### src/rtl/alu_seq_pkg.sv
`default_nettype none
// ============================================================================
// Module      : alu_seq_pkg
// Description : Opcode and FSM state encodings shared by alu_seq and its core.
// Revision    : 1.0 - initial release
// ============================================================================
package alu_seq_pkg;

    localparam int OP_W = 4;

    typedef enum logic [OP_W-1:0] {
        OP_ADD  = 4'd0,
        OP_SUB  = 4'd1,
        OP_NOT  = 4'd2,
        OP_AND  = 4'd3,
        OP_OR   = 4'd4,
        OP_XOR  = 4'd5,
        OP_SLT  = 4'd6,
        OP_EQ   = 4'd7,
        OP_SLTU = 4'd8,
        OP_SLL  = 4'd9,
        OP_SRL  = 4'd10,
        OP_SRA  = 4'd11,
        OP_MUL  = 4'd12
    } op_e;

    typedef enum logic [1:0] {
        ST_IDLE = 2'd0,
        ST_BUSY = 2'd1,
        ST_DONE = 2'd2
    } state_e;

endpackage
`default_nettype wire

### src/rtl/alu_seq_core.sv
`default_nettype none
// ============================================================================
// Module      : alu_seq_core
// Description : Combinational single-cycle ALU datapath (all ops except MUL).
// Revision    : 1.0 - initial release
// ============================================================================
module alu_seq_core
    import alu_seq_pkg::*;
#(
    parameter int WIDTH = 4,
    parameter int SHW   = $clog2(WIDTH)
) (
    input  logic [WIDTH-1:0] a,
    input  logic [WIDTH-1:0] b,
    input  logic [OP_W-1:0]  op,
    output logic [WIDTH-1:0] result,
    output logic             zero,
    output logic             overflow,
    output logic             carry
);

    logic [WIDTH:0]   w_sum;
    logic [WIDTH:0]   w_diff;
    logic [SHW-1:0]   w_shamt;
    logic             w_slt;
    logic             w_sltu;
    logic             w_eq;

    assign w_sum   = {1'b0, a} + {1'b0, b};
    assign w_diff  = {1'b0, a} - {1'b0, b};
    assign w_shamt = b[SHW-1:0];
    assign w_slt   = $signed(a) < $signed(b);
    assign w_sltu  = a < b;
    assign w_eq    = a == b;

    // Out-of-range shift amounts (non power-of-two WIDTH) naturally give
    // 0 for logical shifts and all-sign for the arithmetic shift.
    always_comb begin
        result   = '0;
        overflow = 1'b0;
        carry    = 1'b0;
        case (op)
            OP_ADD: begin
                result   = w_sum[WIDTH-1:0];
                carry    = w_sum[WIDTH];
                overflow = (a[WIDTH-1] == b[WIDTH-1]) && (w_sum[WIDTH-1] != a[WIDTH-1]);
            end
            OP_SUB: begin
                result   = w_diff[WIDTH-1:0];
                carry    = w_diff[WIDTH];
                overflow = (a[WIDTH-1] != b[WIDTH-1]) && (w_diff[WIDTH-1] != a[WIDTH-1]);
            end
            OP_NOT:  result = ~a;
            OP_AND:  result = a & b;
            OP_OR:   result = a | b;
            OP_XOR:  result = a ^ b;
            OP_SLT:  result = {{(WIDTH-1){1'b0}}, w_slt};
            OP_EQ:   result = {{(WIDTH-1){1'b0}}, w_eq};
            OP_SLTU: result = {{(WIDTH-1){1'b0}}, w_sltu};
            OP_SLL:  result = a << w_shamt;
            OP_SRL:  result = a >> w_shamt;
            OP_SRA:  result = $unsigned($signed(a) >>> w_shamt);
            default: result = '0;
        endcase
    end

    assign zero = ~|result;

endmodule
`default_nettype wire

### src/rtl/alu_seq.sv
`default_nettype none
// ============================================================================
// Module      : alu_seq
// Description : Registered ALU with valid/ready handshakes and optional
//               iterative shift-add multiply (enabled by ALU_SEQ_MUL_EN).
// Revision    : 1.0 - initial release
// ============================================================================
module alu_seq
    import alu_seq_pkg::*;
#(
    parameter int WIDTH = 4,
    parameter int SHW   = $clog2(WIDTH)
) (
    input  logic             clk,
    input  logic             rst,
    input  logic             in_valid,
    output logic             in_ready,
    input  logic [WIDTH-1:0] a,
    input  logic [WIDTH-1:0] b,
    input  logic [OP_W-1:0]  op,
    output logic             out_valid,
    input  logic             out_ready,
    output logic [WIDTH-1:0] result,
    output logic             zero,
    output logic             overflow,
    output logic             carry
);

    state_e           r_state;
    logic [WIDTH-1:0] r_result;
    logic             r_zero;
    logic             r_overflow;
    logic             r_carry;

    logic [WIDTH-1:0] w_core_result;
    logic             w_core_zero;
    logic             w_core_overflow;
    logic             w_core_carry;
    logic             w_accept;
    logic             w_is_mul;

    assign in_ready  = (r_state == ST_IDLE);
    assign out_valid = (r_state == ST_DONE);
    assign w_accept  = in_valid && in_ready;
    assign result    = r_result;
    assign zero      = r_zero;
    assign overflow  = r_overflow;
    assign carry     = r_carry;

    alu_seq_core #(
        .WIDTH (WIDTH),
        .SHW   (SHW)
    ) u_core (
        .a        (a),
        .b        (b),
        .op       (op),
        .result   (w_core_result),
        .zero     (w_core_zero),
        .overflow (w_core_overflow),
        .carry    (w_core_carry)
    );

`ifdef ALU_SEQ_MUL_EN
    localparam int c_CNT_W = $clog2(WIDTH + 1);
    localparam logic [c_CNT_W-1:0] c_CNT_LAST = c_CNT_W'(WIDTH);

    logic [2*WIDTH-1:0] r_acc;
    logic [2*WIDTH-1:0] r_mcand;
    logic [WIDTH-1:0]   r_mplier;
    logic [c_CNT_W-1:0] r_cnt;

    assign w_is_mul = (op == OP_MUL);

    // One multiplier bit per BUSY cycle; the FSM spends one extra cycle
    // after the last bit to move the accumulator into the result registers.
    always_ff @(posedge clk) begin
        if (rst) begin
            r_acc    <= '0;
            r_mcand  <= '0;
            r_mplier <= '0;
            r_cnt    <= '0;
        end else if (w_accept && w_is_mul) begin
            r_acc    <= '0;
            r_mcand  <= {{WIDTH{1'b0}}, a};
            r_mplier <= b;
            r_cnt    <= '0;
        end else if (r_state == ST_BUSY && r_cnt != c_CNT_LAST) begin
            if (r_mplier[0]) begin
                r_acc <= r_acc + r_mcand;
            end
            r_mcand  <= r_mcand << 1;
            r_mplier <= r_mplier >> 1;
            r_cnt    <= r_cnt + c_CNT_W'(1);
        end
    end
`else
    assign w_is_mul = 1'b0;
`endif

    always_ff @(posedge clk) begin
        if (rst) begin
            r_state    <= ST_IDLE;
            r_result   <= '0;
            r_zero     <= 1'b0;
            r_overflow <= 1'b0;
            r_carry    <= 1'b0;
        end else begin
            case (r_state)
                ST_IDLE: begin
                    if (w_accept) begin
                        if (w_is_mul) begin
                            r_state <= ST_BUSY;
                        end else begin
                            r_state    <= ST_DONE;
                            r_result   <= w_core_result;
                            r_zero     <= w_core_zero;
                            r_overflow <= w_core_overflow;
                            r_carry    <= w_core_carry;
                        end
                    end
                end
`ifdef ALU_SEQ_MUL_EN
                ST_BUSY: begin
                    if (r_cnt == c_CNT_LAST) begin
                        r_state    <= ST_DONE;
                        r_result   <= r_acc[WIDTH-1:0];
                        r_zero     <= ~|r_acc[WIDTH-1:0];
                        r_overflow <= |r_acc[2*WIDTH-1:WIDTH];
                        r_carry    <= 1'b0;
                    end
                end
`endif
                ST_DONE: begin
                    if (out_ready) begin
                        r_state <= ST_IDLE;
                    end
                end
                default: r_state <= ST_IDLE;
            endcase
        end
    end

endmodule
`default_nettype wire

### config.mk
export PLATFORM = asap7
export DESIGN_NAME = alu_seq
export DESIGN_NICKNAME = d
export VERILOG_FILES = /design/src/rtl/alu_seq_pkg.sv /design/src/rtl/alu_seq_core.sv /design/src/rtl/alu_seq.sv
export SDC_FILE = /design/constraint.sdc
export NUM_CORES = 1
export LEC_CHECK = 0
export BUFFER_PORTS_ARGS = -buffer_cell BUFx4_ASAP7_75t_R
export CAP_MARGIN = 30
export CORE_MARGIN = 1.5
export CORE_UTILIZATION = 61
export CORNER = TC
export CTS_BUF_LIST = BUFx16f_ASAP7_75t_R
export CTS_CLUSTER_SIZE = 10
export DETAILED_ROUTE_END_ITERATION = 10
export PLACE_DENSITY = 0.87
export SETUP_SLACK_MARGIN = 2.0
export SYNTH_ARGS = -nofsm -noshare
export SYNTH_HDL_FRONTEND = slang
export SYNTH_SLANG_ARGS = --single-unit
### constraint.sdc
# times in ps, capacitances in fF
create_clock -name clk -period 770 [get_ports clk]
set_input_delay 38.5 -clock clk [delete_from_list [all_inputs] [get_ports clk]]
set_output_delay 38.5 -clock clk [all_outputs]
set_load 2 [all_outputs]
# Word level (Yosys, flattened, before mapping)
# Cells that the tools add are included.
dict set report totals {
  ff_bits 9
  input_bits 16
  out_inout_bits 9
  wordCells 50
}
dict set report classes {
  add_sub_neg 2
  n_lt_le_gt_ge 2
  eq_ne 19
  shifts 3
  n_mux 6
  bitwise_logic 4
  reduce_logical 9
}
# operator n
set ops {}
lappend ops {{$pmux 4 s12} 1}
lappend ops {{$eq 4x3->1 const B} 4}
lappend ops {{$eq 4x4->1 const B} 4}
lappend ops {{$eq 4x2->1 const B} 2}
lappend ops {{$lt 4x4->1} 2}
lappend ops {{$add 4x4->5} 1}
lappend ops {{$sub 4x4->5} 1}
lappend ops {{$and 4x4->4} 1}
lappend ops {{$eq 4x1->1 const B} 1}
lappend ops {{$eq 4x4->1} 1}
lappend ops {{$logic_not 4->1} 1}
lappend ops {{$mux 2} 2}
lappend ops {{$ne 2x1->1 const B} 2}
lappend ops {{$not 4->4} 1}
lappend ops {{$or 4x4->4} 1}
lappend ops {{$pmux 1 s2} 2}
lappend ops {{$pmux 2 s2} 1}
lappend ops {{$reduce_and 2->1} 2}
lappend ops {{$reduce_or 4->1} 1}
lappend ops {{$shl 4x2->4} 1}
lappend ops {{$shr 4x2->4} 1}
lappend ops {{$sshr 4x2->4} 1}
lappend ops {{$xor 4x4->4} 1}
lappend ops {{$logic_and 1x1->1} 3}
lappend ops {{5 further kinds} 7}

# Depth between registers and ports, before layout
# Gate-level depths: netlist of run 1.
dict set report depth {
  word_depth 4
  ltp_mapped 11
  depth_no_buf 11
}

# By module
# A second synthesis of run 1 with hierarchy kept.
dict set report unflattened {
  hier_cells 175
  area_unflattened_um2 19.727
}
# mod n_inst cells_each area_per_inst_um2 seq_area_each_um2
set by_module_without_submodules {}
lappend by_module_without_submodules {alu_seq_core 1 131 14.055 0.000}
lappend by_module_without_submodules {alu_seq 1 44 5.672 2.333}

# Least setup slack after synthesis of run 1
# Ideal clock, no wire load.
dict set report synth_timing {
  path_kind {input-to-reg}
  startpoint {input b[0]}
  endpoint {register r_zero (netlist: zero)}
  setup_time_ps 20.4
  arrival_ps 347.0
  required_ps 749.6
  setup_slack_ps 402.6
  path_stages 11
  path_buffers 1
  path_cell_list {BUFx6f NAND2x1 FAx1 FAx1 AND2x2 AO21x1 AO21x1 NAND2x1 AND5x1 AND4x1 AO32x1}
}
dict set report synth_between {
  elab_chain_len 4
  word_cells_on_any_way 14
  cone_classes {add/sub: 2; order compare: 2; eq/ne: 1; shift: 3; mux: 1; bitwise: 3; reduce/logical: 2}
}
# item line_no
set synth_rtl {}
lappend synth_rtl {{start, declared} alu_seq.sv:19} ;# input logic [WIDTH-1:0] b,
lappend synth_rtl {{$sub 4x4->5 (tied with other cells)} alu_seq_core.sv:30} ;# assign w_diff = {1'b0, a} - {1'b0, b};
lappend synth_rtl {{$pmux 4 s12 *} alu_seq_core.sv:42} ;# case (op)
lappend synth_rtl {{$reduce_or 4->1 *} alu_seq_core.sv:67} ;# assign zero = ~|result;
lappend synth_rtl {{$logic_not 1->1 *} alu_seq_core.sv:67}
lappend synth_rtl {{end signal, assigned} alu_seq.sv:116} ;# r_zero <= w_core_zero;
lappend synth_rtl {{end, declared} alu_seq.sv:31} ;# logic r_zero;
# Every way passes the cells marked *; elsewhere a longest branch is shown, timed or not.
# A chain may end at the register's enable or synchronous reset.

# Final worst setup path of run 1
# Ends and elaborated chain as after synthesis.

==> results_dict.tcl, run 1 <==
set metrics [dict create \
    rows 19 \
    synth_nets 180 \
    post_cts_resized 0 \
    design_area_um2 21.0 \
    switching_share_pct 27.8 \
    vias_per_cell 7.22 \
    wl_um 409 \
    post-cts-setup-buffers 0 \
    finalNetCount 201 \
    slowest_stage "FAx1" \
    drv_cap 0 \
    pwr-share-comb_pct 35.0 \
    worst_setup_path_end_kind "flop" \
    crit_fanout 10 \
    placed_area_um2 20.0 \
    wl_m2_um 132 \
    yosys_warnings 1 \
    vdd_drop_max_mv 3.85 \
    startpoint_type "input pin" \
    first_global_vias 1513 \
    die_y_um 8.34 \
    seqCellArea_um2 2.33 \
    clock_tree.buffer_depth 2 \
    grt-ovfl-total 0 \
    num_vias 1567 \
    synth.avg_cell_area_um2 0.109 \
    clock_skew_ps 0.349 \
    seq_area_frac_synth_pct 13.4 \
    clkSlewWorstSetupHoldPaths_ps 7 \
    slew_headroom_pct 76.5 \
    required_ps 789 \
    rsz0062_at_grt "false" \
    critPathLaunch "b[0]" \
    hold_path.class "input pin to flop" \
    worstHoldStart "rst" \
    finalCritPeriodShare_pct 47.4 \
    crit_type "input pin to flop" \
    r2r_setup_slack_ps 488 \
    cts_buffers 3 \
    netlist_area_um2 17.4 \
    dieArea_um2 69.6 \
    start_util_pct 64.1 \
    wire_per_inst_um 1.88 \
    grt_usage_pct 7.50 \
    p_total_uw 73.4 \
    antenna_left 0 \
    drv_slew 0 \
    hold_buffers 0 \
    insertion_delay_ps 34 \
    m4WireLength_um 49 \
    cts_htree_levels 1 \
    status "finished clean" \
    m3_length_um 208 \
    ys_types 33 \
    cts_sinks 8 \
    grt_pass1_wl_um 682 \
    finalSetupTns_ps 0 \
    leakagePower_nw 17.3 \
    grt_max_degree 16 \
    p_int_uw 53.0 \
    final-hold-violation-count 0 \
    reg2reg_depth 6 \
    fmax_mhz 2740 \
    core_area_um2 27.1 \
    drc 0 \
    cpPeakStageDelay_ps 72 \
    setup_violations 0 \
    synth-seq-cells 8 \
    tightest_slew_ps 75.3 \
    pwr-share-clk_pct 45.4 \
    fillCellCount 145 \
    crit_path_cell_trace "BUFx4 > NAND2x1 > FAx1 > FAx1 > AND2x2 > AO21x1 > AO21x1 > NAND2x1 > AND5x1 > AND4x1 > AO32x1" \
    multi_input_area_um2 12.8 \
    place.gp.congestion 0.559 \
    period_needed_ps 365 \
    synthToLayoutAreaGrowth_pct 20.5 \
    hpwlAfterDp_um 328 \
    drive_gt1_share_pct 38.0 \
    worst_r2r_startpoint "r_state[1]" \
    powerDensity_mw_per_mm2 3500 \
    r2r-end "zero" \
    crit_arrival_ps 384 \
    drt_iter0_drc 44 \
    diodes 0 \
    cts_root_buf "BUFx16f" \
    synthCells 160 \
    seqPwrFrac_pct 19.6 \
    endpoint "zero" \
    io_pins 25 \
    cts_tree "built" \
    die_w_um 8.34 \
    dr.pass1.iters 4 \
    p_switching_uw 20.4 \
    portBuffers 24 \
]
==> metrics by stage <==
stage               worst slack, ps  hold WS, ps  instances  util [%]
CTS                             406         25.3        217      77.3
floorplan                       403         34.2        160         -
global placement                378         58.2        214      73.7
detailed placement              367         59.4        214      73.7
finish                          405         25.4        217      77.3
global route                    396         26.0        217      77.3
==> cell usage in the layout, fill, tap and decap left out, drive strengths merged <==
cell type,instances
AOI21,3
INV,27
OA21,5
BUF,27
OR4,6
AOI211,3
NOR2,6
OA211,12
DFFHQN,8
NAND2,17
FA,4
OAI21,6
AOI221,1
AO32,3
AND4,7
OR2,1
AND2,8
MAJ,3
AND3,5
OR3,7
AO221,2
XNOR2,4
AO21,12
AND5,2
==> power by group through the flow <==
stage / logic, mW / clock network, mW / registers [mW]
floorplan: 0.0198 / 0 / 0.0146
CTS: 0.0256 / 0.0334 / 0.0144
global route: 0.0267 / 0.0342 / 0.0144
global placement: 0.0252 / 0 / 0.0145
detailed placement: 0.0255 / 0 / 0.0146
finish: 0.0257 / 0.0333 / 0.0144
==> critical path, delay by kind of cell <==
family                   cells  cell delay [ps]
AO/OA/AOI/OAI                3               68
adder cells (fa/ha/maj)      2              105
AND/OR/NAND/NOR              5              138
buffers and inverters        1               33
==> routing by layer <==
layer  GRT usage (%)  share of wire [%]  up-vias
M1                 -                  -      597
M2              16.2                 32      815
M3              15.9                 51      136
M4              1.55                 12       19
M5              2.48                4.4        0
M6                 0                  0        0
M7                 0                  0        -
==> cell type report <==
| class | count | share of cell area (%) |
|---|---|---|
| flip-flops and latches | 8 | 11.1 |
| repair buffers | 24 | 11.7 |
| clock buffers | 3 | 4.59 |
| multi-input cells | 117 | 60.9 |
| well taps | 38 | 5.28 |
| inverters | 27 | 6.46 |
==> flip-flops by register name, indices dropped and copies added (netlist names) <==
name / cells
carry: 1
overflow: 1
r_state: 1
result: 4
zero: 1
==> cells by family (layout without fill, tap and decap cells) <==
group                    Yosys count  count (layout)  share of synthesized area, %
AND/OR/NAND/NOR                   59              59                          31.8
AO/OA/AOI/OAI                     47              47                          30.9
buffers and inverters             35              54                          13.2
flip-flops                         8               8                          13.4
adder cells (fa/ha/maj)            7               7                          6.95
XOR/XNOR                           4               4                          3.69
==> synthesized netlist by cell type, drive strengths merged <==
library cell / instances / share of area [%]
INV: 27 / 7.8
NAND2: 17 / 8.9
AO21: 12 / 6.0
OA211: 12 / 8.0
AND2: 8 / 4.4
BUF: 8 / 5.4
DFFHQN: 8 / 13
AND4: 7 / 4.2
OR3: 7 / 3.5
NOR2: 6 / 3.0
OAI21: 6 / 4.0
OR4: 6 / 3.5
AND3: 5 / 2.5
OA21: 5 / 2.9
FA: 4 / 4.7
XNOR2: 4 / 3.7
AO32: 3 / 2.0
AOI211: 3 / 3.0
AOI21: 3 / 2.0
MAJ: 3 / 2.3
AND5: 2 / 1.3
AO221: 2 / 1.7
AOI221: 1 / 1.2
OR2: 1 / 0.50
==> how the worst min path moves through the flow <==
stage / end / slack (ps) / cells after the start
after floorplan: result[0] / 34 / 1
after detailed placement: result[2] / 59 / 1
after CTS: result[2] / 25 / 2
after global placement: result[2] / 58 / 1
final: result[2] / 25 / 2
after global routing: result[2] / 26 / 2
Power figures use the tool's default switching activity.
==> run 2, diff against run 1 <==
Settings changed: CORE_UTILIZATION 61 to 56, PLACE_DENSITY 0.87 to 0.81.
Clock period 770 ps to 370 ps, I/O delays scaled along.
==> run 2 against run 1 <==
Sequential power grew 110%; critical endpoint unchanged; final cell count is 2.3% higher; die area is 5.7% higher; worst setup slack worse by 360 ps; via count shrank 1.7%; hold slack got worse by 19 ps.
==> results_dict.tcl, run 2 (synthesis gave the netlist of run 1 again) <==
set metrics [dict create \
    wl_um 381 \
    core_area_um2 30.0 \
    portBuffers 24 \
    slew_headroom_pct 77.7 \
    clkSlewWorstSetupHoldPaths_ps 7 \
    pre_cts_slack_ps 6.49 \
    startpoint_type "input pin" \
    post-cts-setup-buffers 0 \
    hold_depth 2 \
    clock_tree.buffer_depth 2 \
    num_vias 1541 \
    dp_cells 219 \
    worst_setup_path_end_kind "flop" \
    cts_htree_levels 1 \
    first_global_vias 1434 \
    grt-ovfl-total 0 \
    cts_buffers 3 \
    cts_root_buf "BUFx16f" \
    drt_iter0_drc 97 \
    antenna_left 0 \
    reg2reg_depth 6 \
    insertion_delay_ps 34 \
    period_needed_ps 326 \
    rsz0062_at_grt "false" \
    hpwlAfterDp_um 316 \
    cp_num_buf_inv 2 \
    p_total_uw 152 \
    hold_buffers 0 \
    largest_reg_flops 4 \
    worst_slack_ps 44.0 \
    place.gp.congestion 0.504 \
    setup_violations 0 \
    crit_type "input pin to flop" \
    start_util_pct 58.0 \
    synthToLayoutAreaGrowth_pct 22.4 \
    finalCritPeriodShare_pct 88.1 \
    crit_path_cell_trace "BUFx4 > INVx1 > NAND2x1 > FAx1 > FAx1 > AND2x2 > AO21x1 > AO21x1 > NAND2x1 > AND5x1 > AND4x1 > AO32x1" \
    fmax_mhz 3070 \
    placed_area_um2 20.3 \
    io_pins 25 \
    grt_usage_pct 6.40 \
    cp_top_family "simple AND/OR/NAND/NOR gates" \
    crit_fanout 4 \
    dieArea_um2 73.5 \
    drive_gt1_share_pct 39.0 \
    vdd_drop_max_mv 7.05 \
    powerDensity_mw_per_mm2 7150 \
    crit_cells 12 \
    drv_cap 0 \
    drc 0 \
    cts_sinks 8 \
    required_ps 389 \
    layout_commonest_cell "BUFx4" \
    clock_skew_ps 0.487 \
    grt_max_degree 16 \
    die_y_um 8.58 \
    whs_ps 6.01 \
    diodes 0 \
    design_area_um2 21.3 \
    finalNetCount 204 \
    grt_pass1_wl_um 646 \
    final_util_pct 70.9 \
    rows 20 \
    cts_tree "built" \
    leakagePower_nw 17.7 \
    die_w_um 8.58 \
    dr.pass1.iters 4 \
    slowest_stage "FAx1" \
    crit_arrival_ps 345 \
    cpPeakStageDelay_ps 51 \
    status "finished clean" \
    wire_per_inst_um 1.72 \
    hold_path.class "input pin to flop" \
    vias_per_cell 6.94 \
    post_cts_resized 0 \
    r2r_setup_slack_ps 92 \
    tightest_slew_ps 71.4 \
    finalSetupTns_ps 0 \
    stdcell_count 222 \
    layout_common_cells "BUFx4, INVx1, NAND2x1" \
    drv_slew 0 \
    final-hold-violation-count 0 \
]
## run 2: cell count changes in the layout (fill, tap and decap cells not counted)
cell   previous run  this run
BUFx3             0         3
## run 2: layout make-up
| type | instances | area (um2) |
|---|---|---|
| multi-input combinational | 117 | 12.8 |
| fill | 170 | 8.73 |
| timing repair buffer | 27 | 2.71 |
| sequential | 8 | 2.33 |
| inverter | 27 | 1.36 |
| tap | 40 | 1.17 |
| clock buffer | 3 | 0.962 |
## run 2: power breakdown
| group | switching, mW | internal (mW) |
|---|---|---|
| registers | 0.00114 | 0.0288 |
| logic | 0.0274 | 0.0265 |
| clock network | 0.0127 | 0.0558 |
## run 2: worst paths after layout
kind,endpoint,startpoint
hold / removal,result[0],rst
hold reg to reg,result[2],result[2]
setup reg to reg,zero,r_state[1]
setup / recovery,zero,a[0]
## run 2: per-layer routing
layer  vias to the layer above  routed length, um  track usage [%]
M1                         602                  -                -
M3                         125                202             13.9
M4                          13                 45             1.89
M6                           0                  0                0
M2                         801                122             13.1
M7                           -                  0                0
M5                           0                 11             1.76
## run 2: worst reg2reg max path, stage by stage (launching register included)
cell	delay [ps]
DFFHQNx1	61
NAND2x1	34
INVx1	40
OA21x2	29
AND5x1	45
AND4x1	31
AO32x1	24
